--- config.mk ---
export PLATFORM = ihp-sg13g2
export DESIGN_NAME = fetch_buffer
export DESIGN_NICKNAME = d
export VERILOG_FILES = /design/src/rtl/fetch_pkg.sv /design/src/rtl/fetch_slot_array.sv /design/src/rtl/fetch_buffer.sv
export SDC_FILE = /design/constraint.sdc
export NUM_CORES = 1
export LEC_CHECK = 0
export BUFFER_PORTS_ARGS = -buffer_cell sg13g2_buf_2
export CAP_MARGIN = 10
export CORE_MARGIN = 35
export CORE_UTILIZATION = 52
export CTS_CLUSTER_SIZE = 8
export DETAILED_ROUTE_END_ITERATION = 8
export GPL_ROUTABILITY_DRIVEN = 1
export PLACE_DENSITY_LB_ADDON = 0.3
export SYNTH_ARGS = -nofsm -noshare
export SYNTH_HDL_FRONTEND = slang
export SYNTH_SLANG_ARGS = --single-unit
--- constraint.sdc ---
create_clock -name Clk -period 1.64 [get_ports Clk]
set_clock_uncertainty 0.15 [all_clocks]
set_input_delay 0 -clock Clk [delete_from_list [all_inputs] [get_ports Clk]]
set_output_delay 0 -clock Clk [all_outputs]
set_load 0.02 [all_outputs]
--- src/rtl/fetch_pkg.sv ---
// Shared sizing constants and slot payload for the in-order instruction fetch buffer.
package fetch_pkg;

  localparam int unsigned DEPTH  = 4;
  localparam int unsigned ADDR_W = 32;
  localparam int unsigned DATA_W = 32;
  localparam int unsigned PTR_W  = $clog2(DEPTH);
  // Counters must represent 0..DEPTH inclusive.
  localparam int unsigned CNT_W  = PTR_W + 1;
  localparam int unsigned SUM_W  = CNT_W + 1;

  typedef struct packed {
    logic [ADDR_W-1:0] pc;
    logic [DATA_W-1:0] data;
    logic              filled;
  } slot_t;

endpackage

--- src/rtl/fetch_slot_array.sv ---
// Circular slot storage: allocate writes the PC, fill writes the instruction,
// one combinational read port for the head slot.
module fetch_slot_array
  import fetch_pkg::*;
(
  input  logic              clk,
  input  logic              rst_n,
  input  logic              alloc_en,
  input  logic [PTR_W-1:0]  alloc_idx,
  input  logic [ADDR_W-1:0] alloc_pc,
  input  logic              fill_en,
  input  logic [PTR_W-1:0]  fill_idx,
  input  logic [DATA_W-1:0] fill_data,
  input  logic              clear,
  input  logic [PTR_W-1:0]  rd_idx,
  output slot_t             rd_slot
);

  slot_t slots_q [DEPTH];
  slot_t slots_d [DEPTH];

  // Allocation and fill never target the same slot in one cycle.
  always_comb begin
    slots_d = slots_q;
    if (clear) begin
      for (int unsigned i = 0; i < DEPTH; i++) begin
        slots_d[i].filled = 1'b0;
      end
    end
    if (alloc_en) begin
      slots_d[alloc_idx].pc     = alloc_pc;
      slots_d[alloc_idx].filled = 1'b0;
    end
    if (fill_en) begin
      slots_d[fill_idx].data   = fill_data;
      slots_d[fill_idx].filled = 1'b1;
    end
  end

  always_ff @(posedge clk or negedge rst_n) begin
    if (!rst_n) begin
      slots_q <= '{default: '0};
    end else begin
      slots_q <= slots_d;
    end
  end

  assign rd_slot = slots_q[rd_idx];

endmodule

--- src/rtl/fetch_buffer.sv ---
// In-order fetch buffer: issues PC requests, tags slots, captures responses in order,
// presents {instr, pc} to decode, and drops wrong-path responses after a flush.
module fetch_buffer
  import fetch_pkg::*;
(
  input  logic              Clk,
  input  logic              Reset,
  input  logic [ADDR_W-1:0] PCAddress,
  output logic              PCStall,
  output logic              ImemReqValid,
  output logic [ADDR_W-1:0] ImemReqAddr,
  input  logic              ImemReqReady,
  input  logic              ImemRspValid,
  input  logic [DATA_W-1:0] ImemRspData,
  output logic              InstrValid,
  output logic [DATA_W-1:0] Instr,
  output logic [ADDR_W-1:0] InstrPC,
  input  logic              InstrReady,
  input  logic              Flush
);

  logic [PTR_W-1:0] rd_q, rd_d, alloc_q, alloc_d, fill_q, fill_d;
  logic [CNT_W-1:0] occ_q, occ_d, pend_q, pend_d, drop_q, drop_d;
  logic [SUM_W-1:0] budget, owed;
  logic             accept, pop, fill_en;
  slot_t            head;

  // Handshakes: a request slot is only offered while queued plus owed stays below DEPTH.
  always_comb begin
    budget       = SUM_W'(occ_q) + SUM_W'(drop_q);
    ImemReqValid = !Flush && (budget < SUM_W'(DEPTH));
    ImemReqAddr  = PCAddress;
    accept       = ImemReqValid && ImemReqReady;
    PCStall      = !accept;
    InstrValid   = (occ_q != '0) && head.filled && !Flush;
    Instr        = head.data;
    InstrPC      = head.pc;
    pop          = InstrValid && InstrReady;
    fill_en      = ImemRspValid && !Flush && (drop_q == '0) && (pend_q != '0);
  end

  // Pointer and counter update; a flush turns every unfilled slot into an owed response.
  always_comb begin
    rd_d    = rd_q;
    alloc_d = alloc_q;
    fill_d  = fill_q;
    occ_d   = occ_q;
    pend_d  = pend_q;
    drop_d  = drop_q;
    owed    = SUM_W'(drop_q) + SUM_W'(pend_q);
    if (Flush) begin
      rd_d    = '0;
      alloc_d = '0;
      fill_d  = '0;
      occ_d   = '0;
      pend_d  = '0;
      if (ImemRspValid && (owed != '0)) begin
        owed = owed - SUM_W'(1);
      end
      drop_d = CNT_W'(owed);
    end else begin
      alloc_d = alloc_q + PTR_W'(accept);
      rd_d    = rd_q + PTR_W'(pop);
      fill_d  = fill_q + PTR_W'(fill_en);
      occ_d   = occ_q + CNT_W'(accept) - CNT_W'(pop);
      pend_d  = pend_q + CNT_W'(accept) - CNT_W'(fill_en);
      if (ImemRspValid && (drop_q != '0)) begin
        drop_d = drop_q - CNT_W'(1);
      end
    end
  end

  always_ff @(posedge Clk or negedge Reset) begin
    if (!Reset) begin
      rd_q    <= '0;
      alloc_q <= '0;
      fill_q  <= '0;
      occ_q   <= '0;
      pend_q  <= '0;
      drop_q  <= '0;
    end else begin
      rd_q    <= rd_d;
      alloc_q <= alloc_d;
      fill_q  <= fill_d;
      occ_q   <= occ_d;
      pend_q  <= pend_d;
      drop_q  <= drop_d;
    end
  end

  fetch_slot_array u_slots (
    .clk       (Clk),
    .rst_n     (Reset),
    .alloc_en  (accept),
    .alloc_idx (alloc_q),
    .alloc_pc  (PCAddress),
    .fill_en   (fill_en),
    .fill_idx  (fill_q),
    .fill_data (ImemRspData),
    .clear     (Flush),
    .rd_idx    (rd_q),
    .rd_slot   (head)
  );

endmodule

==> impl_results.md, run 1 <==
- Pins over their fanout limit: 0
- Slowest stage delay, CP: 0.20 ns
- H-tree depth: 3
- IO Port Bufs: 168
- Clk pin slew, worst setup/hold paths: 0.02 ns
- Lkg Pwr: 1180 nW
- Gr ovfl total: 0
- Crit Path Max Fanout: 7
- Syn Std Cell Area: 22800 um2
- First-pass DRT Iterations: 4
- Period minus WS final: 1.53 ns
- Layout Area Growth over Synthesis: 22.9%
- Synth warn: 1
- CTS tree: built
- Post-synthesis sequential area ratio: 0.590
- Via-to-Cell Ratio: 6.46
- Share of cells above drive strength 1: 0.257
- GRT Resource Usage Total: 0.0703
- Routed wl Metal4: 103 um
- Hold depth: 3
- Highest Signal Layer: Metal4
- Largest net degree at the start of global routing: 9
- Clock root cell: buf_8
- DRT iter0 DRCs: 310
- Die ar.: 78100 um2
- Clock tree sinks: 275
- Max cap viols: 0
- Cell Area, Placed: 24700 um2
- Slowest stage cell, crit path: dfrbpq_1
- Worst slew pin tran: 0.362 ns
- VDD IR-drop max: 0.00902 V
- Post-Syn Nets: 880
- Critical path launch point type: flop
- Drt drc: 0
- Vias in the first global route: 8521
- RSZ-0062 raised after global routing: false
- Routed Antenna Nets: 0
- Core ar.: 42700 um2
- DRT Metal2 WL: 22300 um
- Final Cycle Share: 0.934
- CTS Buf Count: 44
- Fin Hold WS: 0.127 ns
- ANT cells: 0
- WP data required: 1.67 ns
- First-pass GRT wire length: 64000 um
- Worst slew margin: 0.855
- Path depth of the worst reg2reg path: 7
- GP Congestion: 0.557
- Setup TNS: 0 ns
- Final Hold Vio Count: 0
- Fin util: 0.657
- DPL Wire Length: 31700 um
- Crit path kind: reg2reg
- Die Span Y: 279 um
- Critical-path cell list: or2_1, nor4_2, nor2b_2, nor2b_2, buf_8, buf_2, mux2_1
- Total wire length: 42200 um
- Rows: 54
- Drt wl/cell: 36.8 um
- Final Max Slew Viols: 0
- Post-synth cell types: 34
- Mean area per synthesized cell: 28.2 um2
- Clock Tree Buf Depth: 3
- Antenna violations before repair: 0
- Seq cells post-synth: 275
- Dpl cells: 1024
- Most frequent cells in the layout: 274 x dfrbpq_1, 258 x mux2_1, 196 x buf_2
- Starting density of the core: 0.534
- Final-stage net count: 1212
- Synth Instances: 810
- Hold crit path type: in2reg
- Via count: 7405
- Most used cell, CP: nor2b_2
- Main synth FF type: dfrbpq_1
- Tap cells: 0
- Finished Layout Cells: 1146
- Status: complete, no violations
- Worst EP arrival: 1.56 ns
- IO Pins: 169
- Final instance area: 28000 um2
- Final Setup Violations: 0
- Most common cell after layout, fill and taps aside: dfrbpq_1
- Worst-skew pair later-pin latency: 0.30 ns
- Metal3 routed WL: 19800 um
- Die width: 279 um
- Pwr per Cell Area: 758 nW/um2
- FMAX: 653 MHz
- Worst Setup End Kind: flop
==> path summary, 6_finish.rpt <==
path | start | to | slack, ns
worst min register to register | u_slots.slots_q[65] | u_slots.slots_q[65] | 0.15
worst max-delay path | drop_q[1] | u_slots.slots_q[227] | 0.11
worst max register to register | drop_q[1] | u_slots.slots_q[227] | 0.11
worst min-delay path | ImemRspData[26] | u_slots.slots_q[222] | 0.13
max in group asynchronous | Reset | u_slots.slots_q[212] | 0.56
min in group asynchronous | Reset | pend_q[1] | 0.32
==> cell families after synthesis <==
| group | Yosys count | synth area share |
|---|---|---|
| compound gates | 33 | 0.0136 |
| xor+xnor | 11 | 0.00700 |
| buf+inv | 104 | 0.0488 |
| flops | 275 | 0.590 |
| mux | 323 | 0.314 |
| simple gates | 64 | 0.0264 |
==> Yosys cell counts (2+ instances only) <==
| cell | n | share of area |
|---|---|---|
| buf_8 | 6 | 0.0062 |
| nand3_1 | 6 | 0.0024 |
| nand4_1 | 2 | 0.00095 |
| dfrbpq_1 | 275 | 0.59 |
| nor3_1 | 7 | 0.0028 |
| nand2b_1 | 5 | 0.0020 |
| or3_1 | 2 | 0.0011 |
| or2_1 | 3 | 0.0012 |
| nand2_1 | 14 | 0.0045 |
| mux4_1 | 65 | 0.11 |
| xnor2_1 | 9 | 0.0057 |
| buf_2 | 19 | 0.0076 |
| buf_16 | 3 | 0.0060 |
| and3_1 | 4 | 0.0022 |
| and2_1 | 2 | 0.00080 |
| o21ai_1 | 20 | 0.0080 |
| a21oi_1 | 10 | 0.0040 |
| inv_1 | 10 | 0.0024 |
| nor2b_2 | 2 | 0.0011 |
| xor2_1 | 2 | 0.0013 |
| mux2_1 | 258 | 0.21 |
| buf_1 | 47 | 0.015 |
| nor4_1 | 3 | 0.0014 |
| buf_4 | 18 | 0.011 |
| nor2_1 | 8 | 0.0025 |
| nor2b_1 | 2 | 0.00080 |
==> registers in the layout (all words and copies together), names as in the netlist <==
register,flops
occ_q,3
rd_q,2
pend_q,3
fill_q,2
drop_q,3
u_slots.slots_q,260
alloc_q,2
==> cell type report <==
type,instances,area [um2]
fillers,1772,14700
multi-input cells,431,8260
repair buffers,379,4170
inverters,11,65.3
flip-flops and latches,275,13500
clock buffers,50,2070
==> critical path: cells and delay by family (launching register included) <==
kind	cells	cell delay, ns
buffers and inverters	2	0.24
flip-flops	1	0.20
multiplexers	1	0.19
AND/OR/NAND/NOR	4	0.63
==> per-stage QoR <==
step	setup WS (ns)	power [W]
after global placement	0.0449	0.0152
final	0.108	0.0213
after global routing	0.0182	0.0220
after CTS	-0.00420	0.0214
after detailed placement	0.00382	0.0153
after floorplan	0.0760	0.0139
==> metal layers <==
metal	track usage	vias up
Metal3	0.120	26
Metal1	-	3891
Metal2	0.166	3488
Metal5	0	-
Metal4	0	0
==> timing repair <==
action | CTS | global route
gates resized for setup | 9 | 24
setup endpoints to repair | 34 | 221
setup buffers | 0 | 3
endpoints found under the hold margin | 276 | 0
pin swaps | 0 | 1
hold buffers | 69 | 0
==> power by group <==
| group | total (W) | switching (W) | internal, W |
|---|---|---|---|
| Clock | 0.00599 | 0.00197 | 0.00402 |
| Combinational | 0.00360 | 0.00154 | 0.00206 |
| Sequential | 0.0117 | 0.000519 | 0.0111 |
| Total | 0.0213 | 0.00403 | 0.0172 |
(Power assumes the default switching activity.)
==> run 2: changes to the inputs <==
Settings changed: SYNTH_HIERARCHICAL set to 1.
==> impl_results.md, run 2 <==
- Crit path kind: reg2reg (unchanged)
- Cell Area, Placed: 24700 um2 (about the same)
- First-pass GRT wire length: 64000 um (about the same)
- Routed wl Metal4: 148 um (was 103 um)
- Most used cell, CP: nor2b_2 (unchanged)
- Rows: 55 (was 54)
- Highest Signal Layer: Metal4 (unchanged)
- Main synth FF type: dfrbpq_1 (unchanged)
- Final instance area: 28200 um2 (was 28000 um2)
- Worst EP arrival: 1.59 ns (was 1.56 ns)
- Final Hold Vio Count: 0 (unchanged)
- Seq cells post-synth: 275 (unchanged)
- Via-to-Cell Ratio: 6.55 (was 6.46)
- Max cap viols: 0 (unchanged)
- Pins over their fanout limit: 0 (unchanged)
- Finished Layout Cells: 1152 (was 1146)
- Lkg Pwr: 1250 nW (was 1180 nW)
- Vias in the first global route: 8517 (was 8521)
- RSZ-0062 raised after global routing: true (was false)
- Final-stage net count: 1218 (was 1212)
- Most frequent cells in the layout: 273 x dfrbpq_1, 250 x mux2_1, 199 x buf_2 (was 274 x dfrbpq_1, 258 x mux2_1, 196 x buf_2)
- Hold depth: 3 (unchanged)
- Die ar.: 79200 um2 (was 78100 um2)
- Final Setup Violations: 0 (unchanged)
- DRT Metal2 WL: 22500 um (was 22300 um)
- Hold endpoint: pend_q[0] (was u_slots.slots_q[222])
- Filler Cell Count: 1861 (was 1772)
- First-pass DRT Iterations: 4 (unchanged)
- Reg2reg setup slack: 0.09 ns (was 0.11 ns)
- Total wire length: 42700 um (was 42200 um)
- Final Cycle Share: 0.948 (was 0.934)
- Most numerous cell in the Yosys netlist: dfrbpq_1 (unchanged)
- IO Port Bufs: 168 (unchanged)
- Period minus WS final: 1.55 ns (was 1.53 ns)
- CTS tree: built (unchanged)
- Clock root cell: buf_8 (unchanged)
- Largest net degree at the start of global routing: 9 (unchanged)
- Worst Setup End Kind: flop (unchanged)
- Post-synth cell types: 37 (was 34)
- Crit-path leading delay family: simple AND/OR/NAND/NOR gates (unchanged)
- GP Congestion: 0.565 (was 0.557)
- Gr ovfl total: 0 (unchanged)
- VDD IR-drop max: 0.00777 V (was 0.00902 V)
- Status: complete, no violations (unchanged)
- WP data required: 1.67 ns (about the same)
- Drt drc: 0 (unchanged)
- Post-Syn Nets: 869 (was 880)
- Area leader, netlist: dfrbpq_1 (unchanged)
- Clk pin slew, worst setup/hold paths: 0.03 ns (was 0.02 ns)
- IO Pins: 169 (unchanged)
- Critical path buffers and inverters: 3 (was 2)
- Worst min-delay path startpoint: Flush (was ImemRspData[26])
- Synth Instances: 799 (was 810)
- Mean area per synthesized cell: 29.1 um2 (was 28.2 um2)
- Antenna violations before repair: 0 (unchanged)
- Worst reg2reg path endpoint: u_slots/slots_q[249] (was u_slots.slots_q[227])
- Most common cell after layout, fill and taps aside: dfrbpq_1 (unchanged)
- Slowest stage cell, crit path: a221oi_1 (was dfrbpq_1)
- Core ar.: 43900 um2 (was 42700 um2)
- Dpl cells: 1022 (was 1024)
- Synth area leaders: dfrbpq_1 58%, mux2_1 20%, mux4_1 11% (was dfrbpq_1 59%, mux2_1 21%, mux4_1 11%)
- Synth warn: 4 (was 1)
- Tap cells: 0 (unchanged)
- Critical path launch point type: flop (unchanged)
- Share of cells above drive strength 1: 0.268 (was 0.257)
- Top cells by count, synth: 275 x dfrbpq_1, 250 x mux2_1, 65 x mux4_1, 34 x buf_1, 26 x buf_8 (was 275 x dfrbpq_1, 258 x mux2_1, 65 x mux4_1, 47 x buf_1, 20 x o21ai_1)
- Layout Area Growth over Synthesis: 21.2% (was 22.9%)
- Critical-path cell list: a21o_1, a221oi_1, nand2_2, inv_2, nor2b_2, nor2b_2, buf_8, buf_1, mux2_1 (was or2_1, nor4_2, nor2b_2, nor2b_2, buf_8, buf_2, mux2_1)
- Routed Antenna Nets: 0 (unchanged)
- Metal3 routed WL: 20100 um (was 19800 um)
- Final Max Slew Viols: 0 (unchanged)
- H-tree depth: 3 (unchanged)
- Reg-to-reg startpoint: occ_q[0] (was drop_q[1])
- ANT cells: 0 (unchanged)
- CTS Buf Count: 44 (unchanged)
- Path depth of the worst reg2reg path: 9 (was 7)
- Clock tree sinks: 275 (unchanged)
- Worst slew pin tran: 0.280 ns (was 0.362 ns)
- FMAX: 643 MHz (was 653 MHz)
- Clock Tree Buf Depth: 3 (unchanged)
- Slowest stage delay, CP: 0.21 ns (was 0.20 ns)
- GRT Resource Usage Total: 0.0686 (was 0.0703)
- Hold crit path type: in2reg (unchanged)
- CP Depth: 9 (was 7)
- Die width: 281 um (was 279 um)
- Max reg flops: 260 (unchanged)
- Fin util: 0.641 (was 0.657)
- Post-synthesis sequential area ratio: 0.580 (was 0.590)
- Pwr per Cell Area: 760 nW/um2 (was 758 nW/um2)
- Most flops, register: u_slots/slots_q (was u_slots.slots_q)
- Die Span Y: 281 um (was 279 um)
- Fin Hold WS: 0.117 ns (was 0.127 ns)
- Total power: 0.0214 W (was 0.0213 W)
- Syn Std Cell Area: 23200 um2 (was 22800 um2)
- Worst-skew pair later-pin latency: 0.30 ns (about the same)
- Yosys top cell area share: 0.580 (was 0.590)
- DRT iter0 DRCs: 317 (was 310)
- Starting density of the core: 0.529 (was 0.534)
- Via count: 7546 (was 7405)
- Crit Path Max Fanout: 8 (was 7)
- Drt wl/cell: 37.0 um (was 36.8 um)
- Worst slew margin: 0.888 (was 0.855)
- DPL Wire Length: 31600 um (was 31700 um)
-- run 2: cell count changes after synthesis, moves of 5 or more --
cell / before / now
buf_8: 6 / 26
buf_1: 47 / 34
buf_2: 19 / 9
buf_4: 18 / 9
mux2_1: 258 / 250
mux2_2: 0 / 7
o21ai_1: 20 / 13
a21oi_1: 10 / 4
nand2_1: 14 / 8
buf_16: 3 / 8
inv_1: 10 / 5
nor3_1: 7 / 2
-- run 2: power by group --
group	internal (W)	switching, W
sequential	0.0112	0.000532
clock	0.00402	0.00199
combinational	0.00211	0.00154
total	0.0173	0.00406
-- run 2: repair_timing --
action                     in CTS  in global routing
hold buffers                   69                  0
setup buffers                   2                  9
hold endpoints to repair      279                  0
cloned                          0                  0
pin swaps                       0                  2
setup endpoints to repair      59                192
resized for setup               9                 28
-- run 2: worst max-delay path by stage --
stage / startpoint / slack (ns) / end
global route: occ_q[0] / -0.02 / u_slots/slots_q[229]
CTS: rd_q[0] / 0.0007 / Instr[4]
floorplan: drop_q[0] / -0.02 / u_slots/slots_q[228]
global placement: drop_q[2] / -0.01 / u_slots/slots_q[227]
finish: occ_q[0] / 0.09 / u_slots/slots_q[249]
detailed placement: drop_q[2] / 0.009 / u_slots/slots_q[203]
-- run 2: cell type report --
class / instances / area (um2) / share of cell area
sequential: 275 / 13500 / 0.479
clock buffer: 50 / 2070 / 0.0736
inverter: 6 / 36.3 / 0.00129
timing repair buffer: 389 / 4270 / 0.152
multi-input combinational: 432 / 8300 / 0.295
-- run 2: cells by family (layout without fill, tap and decap cells) --
kind of cell,count (synthesis),in the layout,synth area share
XOR/XNOR,14,14,0.00875
buffers and inverters,92,445,0.0633
flip-flops,275,275,0.580
AO/OA/AOI/OAI,25,25,0.0111
multiplexers,322,322,0.308
AND/OR/NAND/NOR,71,71,0.0291
-- run 2: worst reg2reg max path, stage by stage (launching register included) --
cell and delay (ns):
dfrbpq_2 0.19, a21o_1 0.12, a221oi_1 0.21, nand2_2 0.09, inv_2 0.05, nor2b_2 0.11
nor2b_2 0.15, buf_8 0.12, buf_1 0.08, mux2_1 0.16
-- run 2: routing by layer --
metal	vias to the layer above	track usage
Metal1	3903	-
Metal2	3607	0.160
Metal3	36	0.118
Metal4	0	0
Metal5	-	0
-- run 2: per-stage QoR --
stage,setup WS [ns],setup TNS (ns)
2_1_floorplan,-0.0248,-0.979
3_3_place_gp,-0.0129,-0.0829
3_5_place_dp,0.00853,0
4_1_cts,0.000658,0
5_1_grt,-0.0156,-0.169
6_report,0.0854,0
==> run 3: changes to the inputs <==
Settings changed: BUFFER_PORTS_ARGS -buffer_cell sg13g2_buf_2 to not set, CORE_UTILIZATION 52 to 56, DONT_BUFFER_PORTS set to 1, GPL_ROUTABILITY_DRIVEN 1 to 0.
==> impl_results.md, run 3 (same netlist as run 2, synthesis figures left out) <==
- Status: finished with violations (was complete, no violations)
- Failing checks: hold timing
- Drt wl/cell: 44.7 um (was 37.0 um)
- Via count: 7007 (was 7546)
- IO Port Bufs: 0 (was 168)
- Clock tree sinks: 275 (unchanged)
- Rows: 53 (was 55)
- Via-to-Cell Ratio: 7.47 (was 6.55)
- Most common cell after layout, fill and taps aside: dfrbpq_1 (unchanged)
- Tap cells: 0 (unchanged)
- Most flops, register: u_slots/slots_q (unchanged)
- Starting density of the core: 0.570 (was 0.529)
- Core ar.: 40800 um2 (was 43900 um2)
- Most frequent cells in the layout: 273 x dfrbpq_1, 250 x mux2_1, 68 x dlygate4sd3_1 (was 273 x dfrbpq_1, 250 x mux2_1, 199 x buf_2)
- Antenna violations before repair: 0 (unchanged)
- Crit path kind: reg2reg (unchanged)
- FMAX: 617 MHz (was 643 MHz)
- First-pass DRT Iterations: 4 (unchanged)
- RSZ-0062 raised after global routing: true (unchanged)
- Hold crit path type: in2async (was in2reg)
- Share of cells above drive strength 1: 0.141 (was 0.268)
- Pwr per Cell Area: 790 nW/um2 (was 760 nW/um2)
- H-tree depth: 3 (unchanged)
- Lkg Pwr: 1150 nW (was 1250 nW)
- Final Setup Violations: 0 (unchanged)
- CTS tree: built (unchanged)
- Die ar.: 74900 um2 (was 79200 um2)
- Fin util: 0.646 (was 0.641)
- Worst EP arrival: 1.65 ns (was 1.59 ns)
- Reg2reg setup slack: 0.02 ns (was 0.09 ns)
- ANT cells: 0 (unchanged)
- Final Max Slew Viols: 0 (unchanged)
- DRT iter0 DRCs: 308 (was 317)
- Critical path launch point type: flop (unchanged)
- Max reg flops: 260 (unchanged)
- Vias in the first global route: 7809 (was 8517)
- Layout Area Growth over Synthesis: 13.3% (was 21.2%)
- Worst Setup End Kind: flop (unchanged)
- Setup TNS: 0 ns (unchanged)
- Largest net degree at the start of global routing: 276 (was 9)
- CTS Hold Bufs: 68 (was 69)
- Worst-skew pair later-pin latency: 0.30 ns (about the same)
- DPL Wire Length: 29400 um (was 31600 um)
- GRT Resource Usage Total: 0.0711 (was 0.0686)
- Period minus WS final: 1.62 ns (was 1.55 ns)
- Fin Hold WS: -0.319 ns (was 0.117 ns)
- Path depth of the worst reg2reg path: 9 (unchanged)
- Die width: 274 um (was 281 um)
- Worst slew pin tran: 0.405 ns (was 0.280 ns)
- Final Hold Vio Count: 275 (was 0)
- Clk pin slew, worst setup/hold paths: 0.03 ns (about the same)
- Final Cycle Share: 0.989 (was 0.948)
- Clock Tree Buf Depth: 3 (unchanged)
- Worst slew margin: 0.838 (was 0.888)
- IO Pins: 169 (unchanged)
- Total wire length: 41900 um (was 42700 um)
- Pins over their fanout limit: 0 (unchanged)
- VDD IR-drop max: 0.0170 V (was 0.00777 V)
- Drt drc: 0 (unchanged)
- First-pass GRT wire length: 62600 um (was 64000 um)
- CTS Buf Count: 44 (unchanged)
- Max cap viols: 0 (unchanged)
- WP data required: 1.67 ns (about the same)
- Gr ovfl total: 0 (unchanged)
- Final-stage net count: 1004 (was 1218)
- Crit Path Max Fanout: 8 (unchanged)
- Clock root cell: buf_8 (unchanged)
- Routed Antenna Nets: 0 (unchanged)
- Die Span Y: 274 um (was 281 um)
## run 3: cell count changes in the layout (fill, tap and decap cells not counted), sizes merged
cell,change
dlygate4sd3,-1
buf,-213
## run 3: routing by layer
layer / global-route usage / routed length, um
Metal5: 0 / 20
Metal4: 0.00185 / 555
Metal3: 0.114 / 18700
Metal2: 0.175 / 22600
## run 3: final cells by class
cell class,instances,area [um2]
Multi-Input combinational cell,432,8310
Sequential cell,275,13500
Timing Repair Buffer,175,2430
Clock buffer,50,2070
Inverter,6,36.3
Fill cell,1679,14400
## run 3: power breakdown
part           switching, W  internal (W)  total, W
Sequential         0.000559        0.0112    0.0118
Combinational       0.00137       0.00168   0.00305
Clock               0.00197       0.00402   0.00599
## run 3: through the flow
| step | setup slack, ns | instance area [um2] | total power (W) | instances |
|---|---|---|---|---|
| after floorplan | -0.0248 | 23300 | 0.0140 | 799 |
| after global placement | 0.0163 | 22800 | 0.0145 | 803 |
| after detailed placement | -0.0218 | 22800 | 0.0147 | 803 |
| after CTS | 0.00200 | 26000 | 0.0208 | 921 |
| after global routing | -0.0760 | 26300 | 0.0214 | 938 |
| final | 0.0181 | 26300 | 0.0208 | 938 |
## run 3: timing repair
action	in CTS	in global routing
pin swaps	0	2
setup buffers	0	14
gates cloned	0	0
setup endpoints to repair	61	236
hold endpoints to repair	412	109
gates resized for setup	9	34
## run 3: path summary, 6_finish.rpt
| kind | start | end |
|---|---|---|
| hold / removal | Reset | u_slots/slots_q[181] |
| hold reg to reg | u_slots/slots_q[0] | u_slots/slots_q[0] |
| min in group Clk | Flush | u_slots/slots_q[171] |
| setup / recovery | drop_q[2] | u_slots/slots_q[249] |
| max in group asynchronous | Reset | u_slots/slots_q[160] |
| setup reg to reg | drop_q[2] | u_slots/slots_q[249] |
## run 3: critical path: stages (launching register included)
cell,delay (ns)
dfrbpq_1,0.21
or3_1,0.16
a221oi_1,0.15
nand2_2,0.10
inv_2,0.04
nor2b_2,0.11
nor2b_2,0.15
buf_8,0.14
buf_1,0.09
mux2_1,0.17
